<file path="config.mk">
export PLATFORM = ihp-sg13g2
export DESIGN_NAME = mem_access
export DESIGN_NICKNAME = d
export VERILOG_FILES = /design/src/rtl/mem_access.sv
export SDC_FILE = /design/constraint.sdc
export NUM_CORES = 1
export LEC_CHECK = 0
export BUFFER_PORTS_ARGS = -buffer_cell sg13g2_buf_2
export CAP_MARGIN = 10
export CORE_AREA = 18 18 151 154
export DETAILED_ROUTE_END_ITERATION = 16
export DIE_AREA = 0 0 169 172
export PLACE_DENSITY = 0.88
export SETUP_SLACK_MARGIN = 0.1
export SLEW_MARGIN = 20
export SYNTH_ARGS = -nofsm -noshare
export SYNTH_HDL_FRONTEND = slang
export SYNTH_SLANG_ARGS = --single-unit
</file>
<file path="constraint.sdc">
create_clock -name i_clk -period 1.8 [get_ports i_clk]
set_clock_uncertainty 0.2 [all_clocks]
set_input_delay 0.18 -clock i_clk [delete_from_list [all_inputs] [get_ports i_clk]]
set_output_delay 0.18 -clock i_clk [all_outputs]
set_load 0.1 [all_outputs]
</file>
<file path="src/rtl/mem_access.sv">
// Memory-access pipeline stage: issues one load/store per instruction on the
// req/ack data bus, aligns and extends load data, and registers the
// write-back value, write enable and register address. Stalls the pipeline
// while a bus transaction is outstanding. If a load is acked while the rest
// of the pipeline is stalled, the read word is parked in a hold buffer so the
// access is never re-issued.
// Optional bus timeout: define MEM_BUS_TIMEOUT_EN to abort a WAIT that sees no
// ack within TIMEOUT_CYCLES cycles.
module mem_access #(
   parameter int DATA_WIDTH      = 32,
   parameter int DATA_ADDR_WIDTH = 30,
   parameter int REG_ADDR_WIDTH  = 5,
   parameter int TIMEOUT_CYCLES  = 255
) (
   input  logic                       i_clk,
   input  logic                       i_arst_n,
   input  logic                       i_stall_en,
   input  logic [DATA_WIDTH-1:0]      i_alu_result,
   input  logic [DATA_WIDTH-1:0]      i_dout_b,
   input  logic                       i_dw_en_ex,
   input  logic                       i_dr_en_ex,
   input  logic [1:0]                 i_dsrs_out_ex,
   input  logic [2:0]                 i_dsel_width_ex,
   input  logic                       i_rw_en_ex,
   input  logic [REG_ADDR_WIDTH-1:0]  i_raddr_w_ex,
   output logic                       o_bus_req,
   output logic                       o_bus_we,
   output logic [DATA_ADDR_WIDTH-1:0] o_bus_addr,
   output logic [DATA_WIDTH/8-1:0]    o_bus_be,
   output logic [DATA_WIDTH-1:0]      o_bus_wdata,
   input  logic                       i_bus_ack,
   input  logic [DATA_WIDTH-1:0]      i_bus_rdata,
   output logic [DATA_WIDTH-1:0]      o_result_mem,
   output logic                       o_rw_en_mem,
   output logic [REG_ADDR_WIDTH-1:0]  o_raddr_w_mem,
   output logic                       o_stall_en_mem,
   output logic                       o_bus_timeout
);

   typedef enum logic [1:0] {
      S_IDLE = 2'd0,
      S_WAIT = 2'd1,
      S_HOLD = 2'd2
   } state_t;

   state_t                     state;
   logic [DATA_WIDTH-1:0]      hold_buf;
   logic                       mem_op;
   logic                       en;
   logic                       is_byte;
   logic                       is_half;
   logic                       is_signed;
   logic                       req;
   logic                       stall;
   logic                       commit;
   logic                       tmo_hit;
   logic [3:0]                 be;
   logic [DATA_WIDTH-1:0]      wdata;
   logic [DATA_WIDTH-1:0]      load_word;
   logic [DATA_WIDTH-1:0]      shifted;
   logic [DATA_WIDTH-1:0]      load_data;
   logic [DATA_ADDR_WIDTH-1:0] word_addr;

   assign mem_op    = i_dw_en_ex | i_dr_en_ex;
   assign en        = ~i_stall_en;
   assign is_byte   = (i_dsel_width_ex == 3'b010) | (i_dsel_width_ex == 3'b110);
   assign is_half   = (i_dsel_width_ex == 3'b001) | (i_dsel_width_ex == 3'b101);
   assign is_signed = ~i_dsel_width_ex[2];
   assign word_addr = i_alu_result[DATA_ADDR_WIDTH+1:2];

   // Byte enables and lane-replicated store data from the access width
   always_comb begin
      be    = 4'b1111;
      wdata = i_dout_b;
      if (is_byte) begin
         be    = 4'b0001 << i_alu_result[1:0];
         wdata = {4{i_dout_b[7:0]}};
      end else if (is_half) begin
         be    = i_alu_result[1] ? 4'b1100 : 4'b0011;
         wdata = {2{i_dout_b[15:0]}};
      end
   end

   // Load alignment: bring the addressed lane down to bit 0, then extend
   always_comb begin
      load_word = (state == S_HOLD) ? hold_buf : i_bus_rdata;
      shifted   = load_word;
      load_data = load_word;
      if (is_byte) begin
         shifted   = load_word >> {i_alu_result[1:0], 3'b000};
         load_data = {{24{is_signed & shifted[7]}}, shifted[7:0]};
      end else if (is_half) begin
         shifted   = load_word >> {i_alu_result[1], 4'b0000};
         load_data = {{16{is_signed & shifted[15]}}, shifted[15:0]};
      end
   end

   // Request, stall and commit decisions for the current state; reset drops req at once
   always_comb begin
      req    = 1'b0;
      stall  = 1'b0;
      commit = 1'b0;
      case (state)
         S_IDLE: begin
            req    = mem_op;
            stall  = mem_op & ~i_bus_ack;
            commit = en & (~mem_op | i_bus_ack);
         end
         S_WAIT: begin
            req    = 1'b1;
            stall  = ~i_bus_ack & ~tmo_hit;
            commit = en & i_bus_ack;
         end
         S_HOLD: begin
            commit = en;
         end
         default: begin
            req    = 1'b0;
         end
      endcase
      if (!i_arst_n) begin
         req   = 1'b0;
         stall = 1'b0;
      end
   end

   assign o_bus_req      = req;
   assign o_bus_we       = req & i_dw_en_ex;
   assign o_bus_addr     = word_addr;
   assign o_bus_be       = be;
   assign o_bus_wdata    = wdata;
   assign o_stall_en_mem = stall;

`ifdef MEM_BUS_TIMEOUT_EN
   localparam int CNT_W = ($clog2(TIMEOUT_CYCLES + 1) > 8) ? $clog2(TIMEOUT_CYCLES + 1) : 8;

   logic [CNT_W-1:0] tmo_cnt;
   logic             timeout_q;

   assign tmo_hit       = (state == S_WAIT) & ~i_bus_ack & (tmo_cnt == CNT_W'(TIMEOUT_CYCLES - 1));
   assign o_bus_timeout = timeout_q;

   // WAIT-cycle counter, cleared on entry to WAIT, plus the one-cycle abort pulse
   always_ff @(posedge i_clk or negedge i_arst_n) begin
      if (!i_arst_n) begin
         tmo_cnt   <= '0;
         timeout_q <= 1'b0;
      end else begin
         timeout_q <= tmo_hit;
         if (state == S_IDLE && mem_op && !i_bus_ack) begin
            tmo_cnt <= '0;
         end else if (state == S_WAIT) begin
            tmo_cnt <= tmo_cnt + 1'b1;
         end
      end
   end
`else
   assign tmo_hit       = 1'b0;
   assign o_bus_timeout = 1'b0;
`endif

   // FSM, hold buffer and registered write-back outputs
   always_ff @(posedge i_clk or negedge i_arst_n) begin
      if (!i_arst_n) begin
         state         <= S_IDLE;
         hold_buf      <= '0;
         o_result_mem  <= '0;
         o_rw_en_mem   <= 1'b0;
         o_raddr_w_mem <= '0;
      end else begin
         case (state)
            S_IDLE: begin
               if (mem_op && i_bus_ack && !en) begin
                  hold_buf <= i_bus_rdata;
                  state    <= S_HOLD;
               end else if (mem_op && !i_bus_ack) begin
                  state <= S_WAIT;
               end
            end
            S_WAIT: begin
               if (i_bus_ack) begin
                  if (en) begin
                     state <= S_IDLE;
                  end else begin
                     hold_buf <= i_bus_rdata;
                     state    <= S_HOLD;
                  end
               end else if (tmo_hit) begin
                  state <= S_IDLE;
               end
            end
            S_HOLD: begin
               if (en) begin
                  state <= S_IDLE;
               end
            end
            default: begin
               state <= S_IDLE;
            end
         endcase

         if (commit) begin
            o_result_mem  <= (i_dsrs_out_ex == 2'b01) ? load_data : i_alu_result;
            o_rw_en_mem   <= i_rw_en_ex;
            o_raddr_w_mem <= i_raddr_w_ex;
         end else if (tmo_hit) begin
            o_result_mem  <= '0;
            o_rw_en_mem   <= 1'b0;
            o_raddr_w_mem <= i_raddr_w_ex;
         end
      end
   end

endmodule

</file>
==> results of run 1 <==
cells by family (layout without fill, tap and decap cells):
group / after synthesis / count (layout)
AND/OR/NAND/NOR: 174 / 174
buffers and inverters: 99 / 406
AO/OA/AOI/OAI: 98 / 98
multiplexers: 95 / 95
flip-flops: 72 / 72
other: 1 / 1
cell type report:
class / count / area, um2 / area share (%)
clock buffers: 17 / 392 / 3.11
clock inverters: 8 / 43.5 / 0.346
inverters: 11 / 59.9 / 0.475
multi-input cells: 367 / 4470 / 35.4
flip-flops and latches: 72 / 3530 / 28.0
tie cells: 1 / 7.26 / 0.0576
repair buffers: 370 / 4100 / 32.6
report_power, final:
group          switching, uW  total, uW  internal [uW]
combinational           1570       2290            720
sequential               137       2740           2610
clock                    460       1140            683
metrics by stage:
step | power (uW) | instance area, um2
final | 6180 | 12600
after CTS | 6110 | 12600
after global placement | 4820 | 10900
after global routing | 6360 | 12600
after floorplan | 4310 | 8890
after detailed placement | 4880 | 10900
cells in the mapped netlist (all sizes together):
cell type	number	area [um2]
mux2	94	1710
or2	2	18.1
buf	88	835
tielo	1	7.26
nor2b	6	58.1
and3	9	114
mux4	1	38.1
nor3	12	109
nand2b	15	147
or3	16	203
nand2	34	250
o21ai	25	227
dfrbpq	72	3530
nor2	31	229
a221oi	9	131
a21o	1	12.7
and4	23	334
a22oi	34	369
nand3	23	209
nand3b	1	12.7
inv	11	59.9
and2	2	18.1
a21oi	29	269
metal layers:
layer	wire length (um)	share of wire (%)	track usage (%)	vias up
Metal1	-	-	-	2572
Metal2	13800	48	34.5	2668
Metal3	11600	41	18.1	463
Metal4	3120	11	2.20	10
Metal5	16	0.056	0	-
critical path: cells and delay by family (launching register included):
family | cells | cell delay (ps)
AOI/OAI and AO/OA | 1 | 160
DFF | 1 | 210
muxes | 2 | 370
buffers and inverters | 3 | 300
and+or+nand+nor | 2 | 290
layout by cell type (no fill, tap or decap), types with 23 or more instances in the layout:
master	synthesis	final
buf_2	16	219
mux2_1	92	92
dlygate4sd3_1	0	72
dfrbpq_1	72	71
buf_1	62	66
a22oi_1	34	34
nand2_1	33	33
nor2_1	30	30
a21oi_1	28	28
o21ai_1	25	25
nand3_1	23	23
and4_1	23	23
how the worst max path moves through the flow:
stage                              start  depth (start not counted)  slack [ps]                           end
global route        state[0]$_DFFE_PN0P_                          8          70  o_result_mem[12]$_DFFE_PN0P_
floorplan             i_dsel_width_ex[1]                          5         160                   o_bus_be[1]
global placement    state[1]$_DFFE_PN0P_                          7         160  o_result_mem[14]$_DFFE_PN0P_
CTS                 state[1]$_DFFE_PN0P_                          7         120  o_result_mem[14]$_DFFE_PN0P_
detailed placement  state[1]$_DFFE_PN0P_                          7          70  o_result_mem[14]$_DFFE_PN0P_
finish              state[0]$_DFFE_PN0P_                          8         130  o_result_mem[12]$_DFFE_PN0P_
state kept, by name, indices dropped and copies added, names as in the netlist:
register       flops
hold_buf          32
o_result_mem      32
o_raddr_w_mem      5
state              2
o_rw_en_mem        1
repair_timing:
action | in CTS | in global routing
setup buffers | 1 | 5
setup endpoints to repair | 15 | 27
hold buffers | 72 | 0
hold endpoints to repair | 70 | 0
gates resized for setup | 2 | 5
==> flow_metrics.env, run 1 <==
export IMPL_synthSimpleGateAreaFrac_pct=19.2
export IMPL_yosys_warnings=1
export IMPL_cts_root_buffer="buf_4"
export IMPL_io_pins=221
export IMPL_track_usage_pct=13.1
export IMPL_grt_max_degree=17
export IMPL_min_delay_path_class="input port to register"
export IMPL_p_per_area_nw_per_um2=490
export IMPL_path_cells="nand2b_2 -> buf_1 -> buf_1 -> mux2_2 -> mux4_1 -> nand3b_1 -> buf_4 -> a221oi_1"
export IMPL_fin_hold_ws_ps=27.4
export IMPL_power_leakage_uw=0.442
export IMPL_antenna_found_initial=0
export IMPL_setup_viol=0
export IMPL_violations="fanout limit"
export IMPL_clk_path_buf_depth=2
export IMPL_yosysSeqAreaShare_pct=39.7
export IMPL_start_kind="register"
export IMPL_vias_per_cell=6.75
export IMPL_gp_congestion=0.554
export IMPL_tightest_slew_ps=423
export IMPL_drive_above_1_share_pct=30.7
export IMPL_end_kind="register"
export IMPL_critical_path_max_stage_delay_ps=210
export IMPL_syn_to_final_growth_pct=41.8
export IMPL_r2r_cells=8
export IMPL_clkTransAtPathRegs_ps=30
export IMPL_cp_required_ps=1780
export IMPL_cp_slowest_cell="dfrbpq_1"
export IMPL_relSlewSlack_pct=83.1
export IMPL_h_tree_depth=4
export IMPL_io_buffer_count=219
export IMPL_synth_comb_area_leader="multiplexers"
export IMPL_fill_cells=692
export IMPL_max_freq_mhz=599
export IMPL_tritoncts="built"
export IMPL_r2r_end="o_result_mem[12]$_DFFE_PN0P_"
export IMPL_slew_violations=0
export IMPL_ant_nets=0
export IMPL_fin_crit_sh_pct=92.7
export IMPL_ys_seq_elements=72
export IMPL_vias=5713
export IMPL_synthesis_nets=652
export IMPL_drtIter0Drc=604
export IMPL_numClockSinks=72
export IMPL_grt_pass1_wl_um=42100
export IMPL_dieHeight_um=172
export IMPL_dieArea_um2=29100
export IMPL_synth_area_um2=8890
export IMPL_fin_nets=953
export IMPL_antenna_cells=0
export IMPL_criticalPathCategory="register to register"
export IMPL_core_um2=17500
export IMPL_vdd_drop_max_v=0.00582
export IMPL_numCtsBuffers=17
export IMPL_fin_ws_ps=131
export IMPL_cpMostUsedCell="buf_1"
export IMPL_finalCriticalPeriod_ps=1670
export IMPL_firstDrtPassIters=5
export IMPL_post_route_util_pct=71.9
export IMPL_tns_ps=0
export IMPL_synth_mux_area_share_pct=19.7
export IMPL_hp_start="i_alu_result[19]"
export IMPL_grt_pass1_vias=5533
export IMPL_holdPathEnd="o_result_mem[19]$_DFFE_PN0P_"
export IMPL_stdcell_count=846
export IMPL_clkLatencyLatePin_ps=340
export IMPL_tap_cells=0
export IMPL_hold_viol_final=0
export IMPL_initial_utilization_pct=50.7
export IMPL_worst_ep_arrival_time_ps=1650
export IMPL_maxCapViolCount=0
export IMPL_synth_avg_cell_area_um2=16.5
export IMPL_detailedPlace_worstSlack_ps=74.7
export IMPL_dpl_hpwl_um=21200
export IMPL_dp_cells=743
export IMPL_worstHoldPathCells=4
export IMPL_run_status="finished with violations"
export IMPL_synth_compound_area_share_pct=11.3
export IMPL_yosys_area_share_xor_xnor_pct=0
export IMPL_drt_total_wl_um=28500
export IMPL_critPathMaxFanout=8
export IMPL_routedWlPerCell_um=33.7
export IMPL_drv_fanout=1
export IMPL_grt_setup_unrepaired="true"
export IMPL_grt_overflow=0
export IMPL_regToRegSetupSlack_ps=130
export IMPL_die_width_um=169
export IMPL_synth_distinct_cells=33
export IMPL_synthCells=539
export IMPL_rows=35
export IMPL_worstReg2RegStart="state[0]$_DFFE_PN0P_"
export IMPL_drc=0
Note: power is estimated with default switching activity, not from simulation.
==> run 2: changes to the inputs <==
--- a/config.mk
+++ b/config.mk
@@ -5,11 +5,12 @@
 export SDC_FILE = /design/constraint.sdc
 export NUM_CORES = 1
 export LEC_CHECK = 0
+export ABC_AREA = 1
 export BUFFER_PORTS_ARGS = -buffer_cell sg13g2_buf_2
 export CAP_MARGIN = 10
-export CORE_AREA = 18 18 151 154
+export CORE_AREA = 18 18 150 153
 export DETAILED_ROUTE_END_ITERATION = 16
-export DIE_AREA = 0 0 169 172
+export DIE_AREA = 0 0 168 171
 export PLACE_DENSITY = 0.88
 export SETUP_SLACK_MARGIN = 0.1
 export SLEW_MARGIN = 20
==> run 2 against run 1 <==
  * The flow still finishes with violations (fanout limit)
  * Combinational power grew 79%
  * Cell count grew 15%
  * Routed wire length shrank 11%
  * Largest cell class is now buffers
  * Largest power group is now combinational logic
==> flow_metrics.env, run 2 <==
export IMPL_track_usage_pct=11.7
export IMPL_maxCapViolCount=0
export IMPL_violations="fanout limit"
export IMPL_hold_viol_final=0
export IMPL_ys_seq_elements=72
export IMPL_critical_path_max_stage_delay_ps=230
export IMPL_tritoncts="built"
export IMPL_drt_total_wl_um=25300
export IMPL_grt_setup_unrepaired="true"
export IMPL_dieHeight_um=171
export IMPL_initial_utilization_pct=50.0
export IMPL_min_delay_path_class="input port to register"
export IMPL_clkTransAtPathRegs_ps=30
export IMPL_start_kind="register"
export IMPL_routedWlPerCell_um=26.1
export IMPL_cts_root_buffer="buf_4"
export IMPL_wl_metal3_um=10300
export IMPL_path_cells="buf_1 -> inv_8 -> nor2_2 -> nand2_2 -> a21oi_2 -> nor2_2 -> nand2_2 -> nand3_1 -> buf_1 -> nand3_1 -> nand2_2 -> nand2_2"
export IMPL_dieArea_um2=28700
export IMPL_critPathMaxFanout=8
export IMPL_run_status="finished with violations"
export IMPL_synth_distinct_cells=29
export IMPL_io_pins=221
export IMPL_synth_area_um2=8700
export IMPL_cp_slowest_cell="dfrbpq_1"
export IMPL_finalCriticalPeriod_ps=1620
export IMPL_power_leakage_uw=0.412
export IMPL_yosys_warnings=1
export IMPL_gp_congestion=0.527
export IMPL_core_um2=17400
export IMPL_cp_required_ps=1820
export IMPL_grt_pass1_wl_um=37500
export IMPL_synth_avg_cell_area_um2=13.3
export IMPL_criticalPathCategory="register to register"
export IMPL_ys_flop_type="dfrbpq_1"
export IMPL_synthMostInstantiatedCell="nand2_1"
export IMPL_fin_total_pwr_uw=8640
export IMPL_final_cell_mix="212 x buf_2, 118 x nand2_1, 78 x inv_1"
export IMPL_drtIter0Drc=367
export IMPL_grt_pass1_vias=5380
export IMPL_antenna_found_initial=0
export IMPL_slew_violations=0
export IMPL_setup_viol=0
export IMPL_cpMostUsedCell="nand2_2"
export IMPL_io_buffer_count=219
export IMPL_drt_metal2_wl_um=13600
export IMPL_worst_ep_arrival_time_ps=1640
export IMPL_yosysTopAreaCell="dfrbpq_1"
export IMPL_h_tree_depth=4
export IMPL_syn_to_final_growth_pct=46.2
export IMPL_die_width_um=168
export IMPL_clkLatencyLatePin_ps=330
export IMPL_vdd_drop_max_v=0.0130
export IMPL_dpl_hpwl_um=20200
export IMPL_crit_family="simple AND/OR/NAND/NOR gates"
export IMPL_fill_cells=797
export IMPL_vias_per_cell=5.59
export IMPL_numClockSinks=72
export IMPL_clk_path_buf_depth=2
export IMPL_worst_path_buf_inv=3
export IMPL_fin_hold_ws_ps=25.7
export IMPL_antenna_cells=0
export IMPL_synth_commonest_cells="119 x nand2_1, 76 x a21oi_1, 72 x dfrbpq_1, 70 x inv_1, 53 x o21ai_1"
export IMPL_max_freq_mhz=619
export IMPL_end_kind="register"
export IMPL_drv_fanout=1
export IMPL_reg_top3="hold_buf (32), o_result_mem (32), o_raddr_w_mem (5)"
export IMPL_metal4WireLength_um=1430
export IMPL_ant_nets=0
export IMPL_tns_ps=0
export IMPL_grt_overflow=0
export IMPL_layout_commonest_cell="buf_2"
export IMPL_synthCells=655
export IMPL_yosysSeqAreaShare_pct=40.5
export IMPL_rows=35
export IMPL_fin_crit_sh_pct=89.7
export IMPL_p_per_area_nw_per_um2=679
export IMPL_relSlewSlack_pct=85.9
export IMPL_drive_above_1_share_pct=32.2
export IMPL_vias=5421
export IMPL_tap_cells=0
export IMPL_firstDrtPassIters=4
export IMPL_synthesis_nets=768
export IMPL_fin_nets=1077
export IMPL_synth_area_leaders="dfrbpq_1 41%, nand2_1 9.9%, a21oi_1 7.9%"
export IMPL_grt_max_degree=17
export IMPL_synth_top_cell_area_share_pct=40.5
export IMPL_drc=0
export IMPL_tightest_slew_ps=354
export IMPL_numCtsBuffers=17
run 2: cell count changes after synthesis, sizes merged, moves of 10 or more:
cell	previous run	this run
and4	23	0
a22oi	34	23
buf	88	78
nand3	23	37
nand2	34	169
nor3	12	2
o21ai	25	53
a21oi	29	79
or3	16	0
inv	11	76
mux2	94	18
nand2b	15	1
run 2: cells by family after synthesis:
kind of cell / after synthesis / share of synthesized area, %
buffers and inverters: 154 / 14.1
other: 1 / 0.0834
and+or+nand+nor: 253 / 24.4
AOI/OAI and AO/OA: 157 / 17.1
DFF: 72 / 40.5
muxes: 18 / 3.75
run 2: path summary, 6_finish.rpt:
path                                          startpoint                           end  cells past startpoint  slack (ps)
worst max-delay path                state[1]$_DFFE_PN0P_  o_result_mem[18]$_DFFE_PN0P_                     12         180
worst min-delay path                  i_dsel_width_ex[2]  o_result_mem[30]$_DFFE_PN0P_                      6          30
worst max register to register      state[1]$_DFFE_PN0P_  o_result_mem[18]$_DFFE_PN0P_                     12         180
worst min register to register  hold_buf[13]$_DFFE_PN0P_      hold_buf[13]$_DFFE_PN0P_                      2          90
max in group asynchronous                       i_arst_n       o_rw_en_mem$_DFFE_PN0P_                      4         620
min in group asynchronous                       i_arst_n      hold_buf[18]$_DFFE_PN0P_                      2         240
run 2: worst min-delay path, stage by stage:
cell and delay, ps:
buf_2 50, inv_1 40, nand2_2 70, nand3_1 100, nand2_1 50, nand2_1 40
run 2: report_power, final:
group          switching, uW  total, uW  internal, uW
logic                   2990       4110          1120
registers                234       3410          3170
clock network            440       1120           683
run 2: layout make-up:
cell class | count | area [um2] | area share (%)
flip-flops and latches | 72 | 3530 | 27.7
tie cells | 1 | 7.26 | 0.0571
clock inverters | 8 | 43.5 | 0.342
clock buffers | 17 | 392 | 3.08
multi-input cells | 428 | 3960 | 31.1
repair buffers | 368 | 4350 | 34.2
inverters | 76 | 443 | 3.48
run 2: timing repair:
item	in CTS	in global routing
hold endpoints to repair	75	1
resized for setup	0	3
setup buffers	0	2
setup endpoints to repair	0	6
hold buffers	73	1
run 2: layer usage:
layer	track usage (%)	vias up	share of wire, %
Metal1	-	2764	-
Metal2	31.6	2457	54
Metal3	16.8	197	41
Metal4	0.569	3	5.7
Metal5	0	-	0.075
run 2: through the flow:
| step | instances | instance area (um2) | setup WS (ps) | util (%) |
|---|---|---|---|---|
| global placement | 868 | 11000 | 235 | 63.5 |
| finish | 970 | 12700 | 185 | 73.1 |
| detailed placement | 869 | 11100 | 187 | 63.5 |
| floorplan | 655 | 8730 | 109 | - |
| global route | 970 | 12700 | 85.3 | 73.1 |
| CTS | 967 | 12700 | 148 | 72.9 |
==> run 3: changes to the inputs <==
--- a/config.mk
+++ b/config.mk
@@ -8,10 +8,12 @@
 export ABC_AREA = 1
 export BUFFER_PORTS_ARGS = -buffer_cell sg13g2_buf_2
 export CAP_MARGIN = 10
-export CORE_AREA = 18 18 150 153
+export CELL_PAD_IN_SITES_DETAIL_PLACEMENT = 0
+export CELL_PAD_IN_SITES_GLOBAL_PLACEMENT = 1
+export CORE_AREA = 18 18 173 176
 export DETAILED_ROUTE_END_ITERATION = 16
-export DIE_AREA = 0 0 168 171
-export PLACE_DENSITY = 0.88
+export DIE_AREA = 0 0 191 194
+export PLACE_DENSITY = 0.87
 export SETUP_SLACK_MARGIN = 0.1
 export SLEW_MARGIN = 20
 export SYNTH_ARGS = -nofsm -noshare
==> run 3 against run 2 <==
  * The run still ends with fanout limit unresolved
  * Cell area is 3.7% higher
  * Cell count increased by 0.10%
  * Hold slack improved by 27 ps
  * Sequential cell count did not move
  * Power increased by 9.1%
  * Sequential power about the same
  * Global-route usage decreased by 2.6 points
  * Maximum frequency fell by 0.75%
  * Utilization decreased by 18 points
  * Critical path type unchanged
  * Non-clock buffer count grew 1
==> flow_metrics.env, run 3 (synthesis results as in run 2) <==
export IMPL_cp_num_cells=11
export IMPL_tap_cells=0
export IMPL_io_pins=221
export IMPL_routedWlPerCell_um=26.1
export IMPL_numCtsBuffers=17
export IMPL_die_width_um=191
export IMPL_grt_max_degree=17
export IMPL_clkLatencyLatePin_ps=290
export IMPL_tns_ps=0
export IMPL_layout_commonest_cell="buf_2"
export IMPL_io_buffer_count=219
export IMPL_setup_viol=0
export IMPL_gp_congestion=0.499
export IMPL_drc=0
export IMPL_stdcell_count=971
export IMPL_crit_family="buffers and inverters"
export IMPL_rows=41
export IMPL_relSlewSlack_pct=84.0
export IMPL_grt_setup_unrepaired="false"
export IMPL_core_um2=24000
export IMPL_antenna_cells=0
export IMPL_maxCapViolCount=0
export IMPL_dieHeight_um=194
export IMPL_top_layer="Metal5"
export IMPL_criticalPathCategory="register to register"
export IMPL_antenna_found_initial=0
export IMPL_fin_nets=1078
export IMPL_violations="fanout limit"
export IMPL_grt_pass1_wl_um=37800
export IMPL_finalCriticalPeriod_ps=1630
export IMPL_vias_per_cell=5.39
export IMPL_reg_top3="hold_buf (32), o_result_mem (32), o_raddr_w_mem (5)"
export IMPL_worst_path_buf_inv=4
export IMPL_dpl_hpwl_um=20700
export IMPL_grt_pass1_vias=5536
export IMPL_drtIter0Drc=195
export IMPL_drt_metal2_wl_um=13400
export IMPL_worstReg2RegStart="state[0]$_DFFE_PN0P_"
export IMPL_cts_root_buffer="buf_8"
export IMPL_crit_end="o_result_mem[3]$_DFFE_PN0P_"
export IMPL_initial_utilization_pct=36.3
export IMPL_dieArea_um2=37100
export IMPL_path_cells="inv_4 -> nand2_2 -> buf_2 -> buf_2 -> buf_1 -> nand2_1 -> o21ai_1 -> a22oi_1 -> nand3_1 -> nand2_1 -> o21ai_1"
export IMPL_vdd_drop_max_v=0.0182
export IMPL_final_cell_mix="212 x buf_2, 118 x nand2_1, 78 x inv_1"
export IMPL_cp_required_ps=1770
export IMPL_hold_viol_final=0
export IMPL_tightest_slew_ps=401
export IMPL_ant_nets=0
export IMPL_fin_crit_sh_pct=90.4
export IMPL_regToRegSetupSlack_ps=170
export IMPL_crit_path_start="state[0]$_DFFE_PN0P_"
export IMPL_cp_slowest_cell="dfrbpq_1"
export IMPL_drt_total_wl_um=25400
export IMPL_worstHoldPathCells=5
export IMPL_end_kind="register"
export IMPL_dp_cells=869
export IMPL_max_freq_mhz=614
export IMPL_slew_violations=0
export IMPL_worst_ep_arrival_time_ps=1590
export IMPL_firstDrtPassIters=4
export IMPL_metal4WireLength_um=674
export IMPL_clk_path_buf_depth=2
export IMPL_h_tree_depth=4
export IMPL_r2r_end="o_result_mem[3]$_DFFE_PN0P_"
export IMPL_drive_above_1_share_pct=32.5
export IMPL_clkTransAtPathRegs_ps=30
export IMPL_min_delay_path_class="input port to register"
export IMPL_power_leakage_uw=0.789
export IMPL_track_usage_pct=9.14
export IMPL_drv_fanout=1
export IMPL_syn_to_final_growth_pct=51.5
export IMPL_run_status="finished with violations"
export IMPL_start_kind="register"
export IMPL_numClockSinks=72
export IMPL_vias=5234
export IMPL_critPathMaxFanout=8
export IMPL_p_per_area_nw_per_um2=715
export IMPL_wl_metal3_um=11300
export IMPL_fill_cells=1366
export IMPL_tritoncts="built"
export IMPL_critical_path_max_stage_delay_ps=250
export IMPL_r2r_cells=11
export IMPL_grt_overflow=0
[run 3: changes by cell type in the layout (fill, tap and decap cells not counted), sizes merged]
cell	change
buf	+1
[run 3: stage by stage]
step	utilization [%]	area [um2]	power, uW	hold slack (ps)	setup slack [ps]
6_report	55.0	13200	9430	52.4	172
3_3_place_gp	46.5	11100	7390	77.2	148
4_1_cts	54.9	13200	9470	39.8	101
5_1_grt	55.0	13200	9830	20.8	103
3_5_place_dp	46.5	11100	7430	81.2	91.5
2_1_floorplan	-	8730	6390	61.4	109
[run 3: timing repair]
action,in CTS,in global routing
setup buffers,2,1
pin swaps,1,0
setup endpoints to repair,2,16
hold endpoints to repair,75,0
hold buffers,74,0
gates resized for setup,0,4
[run 3: how the worst min path moves through the flow]
stage | startpoint | endpoint | slack (ps)
2_1_floorplan | i_stall_en | state[0]$_DFFE_PN0P_ | 60
3_3_place_gp | hold_buf[26]$_DFFE_PN0P_ | hold_buf[26]$_DFFE_PN0P_ | 80
3_5_place_dp | hold_buf[26]$_DFFE_PN0P_ | hold_buf[26]$_DFFE_PN0P_ | 80
4_1_cts | i_dsrs_out_ex[0] | o_result_mem[11]$_DFFE_PN0P_ | 40
5_1_grt | i_dsrs_out_ex[0] | o_result_mem[11]$_DFFE_PN0P_ | 20
6_report | i_dsrs_out_ex[0] | o_result_mem[11]$_DFFE_PN0P_ | 50
[run 3: worst reg2reg max path, stage delays in order, from the launching register on]
cell and delay [ps]:
dfrbpq_1 250, inv_4 60, nand2_2 50, buf_2 120, buf_2 130, buf_1 130, nand2_1 70, o21ai_1 110
a22oi_1 110, nand3_1 70, nand2_1 100, o21ai_1 100
[run 3: final cells by class]
class | count | area, um2 | area share, %
Sequential cell | 72 | 3530 | 26.8
Clock buffer | 17 | 749 | 5.68
Clock inverter | 8 | 43.5 | 0.330
Inverter | 76 | 443 | 3.36
Multi-Input combinational cell | 428 | 3960 | 30.0
Timing Repair Buffer | 369 | 4460 | 33.8
Tie cell | 1 | 7.26 | 0.0550
[run 3: where the power goes]
group	switching [uW]	internal (uW)
Combinational	2980	1160
Clock	551	1340
Sequential	221	3180
[run 3: metal layers]
layer / vias to the layer above / global-route usage, %
Metal5: - / 0
Metal4: 2 / 0.344
Metal3: 87 / 14.6
Metal2: 2375 / 22.6
Metal1: 2770 / -
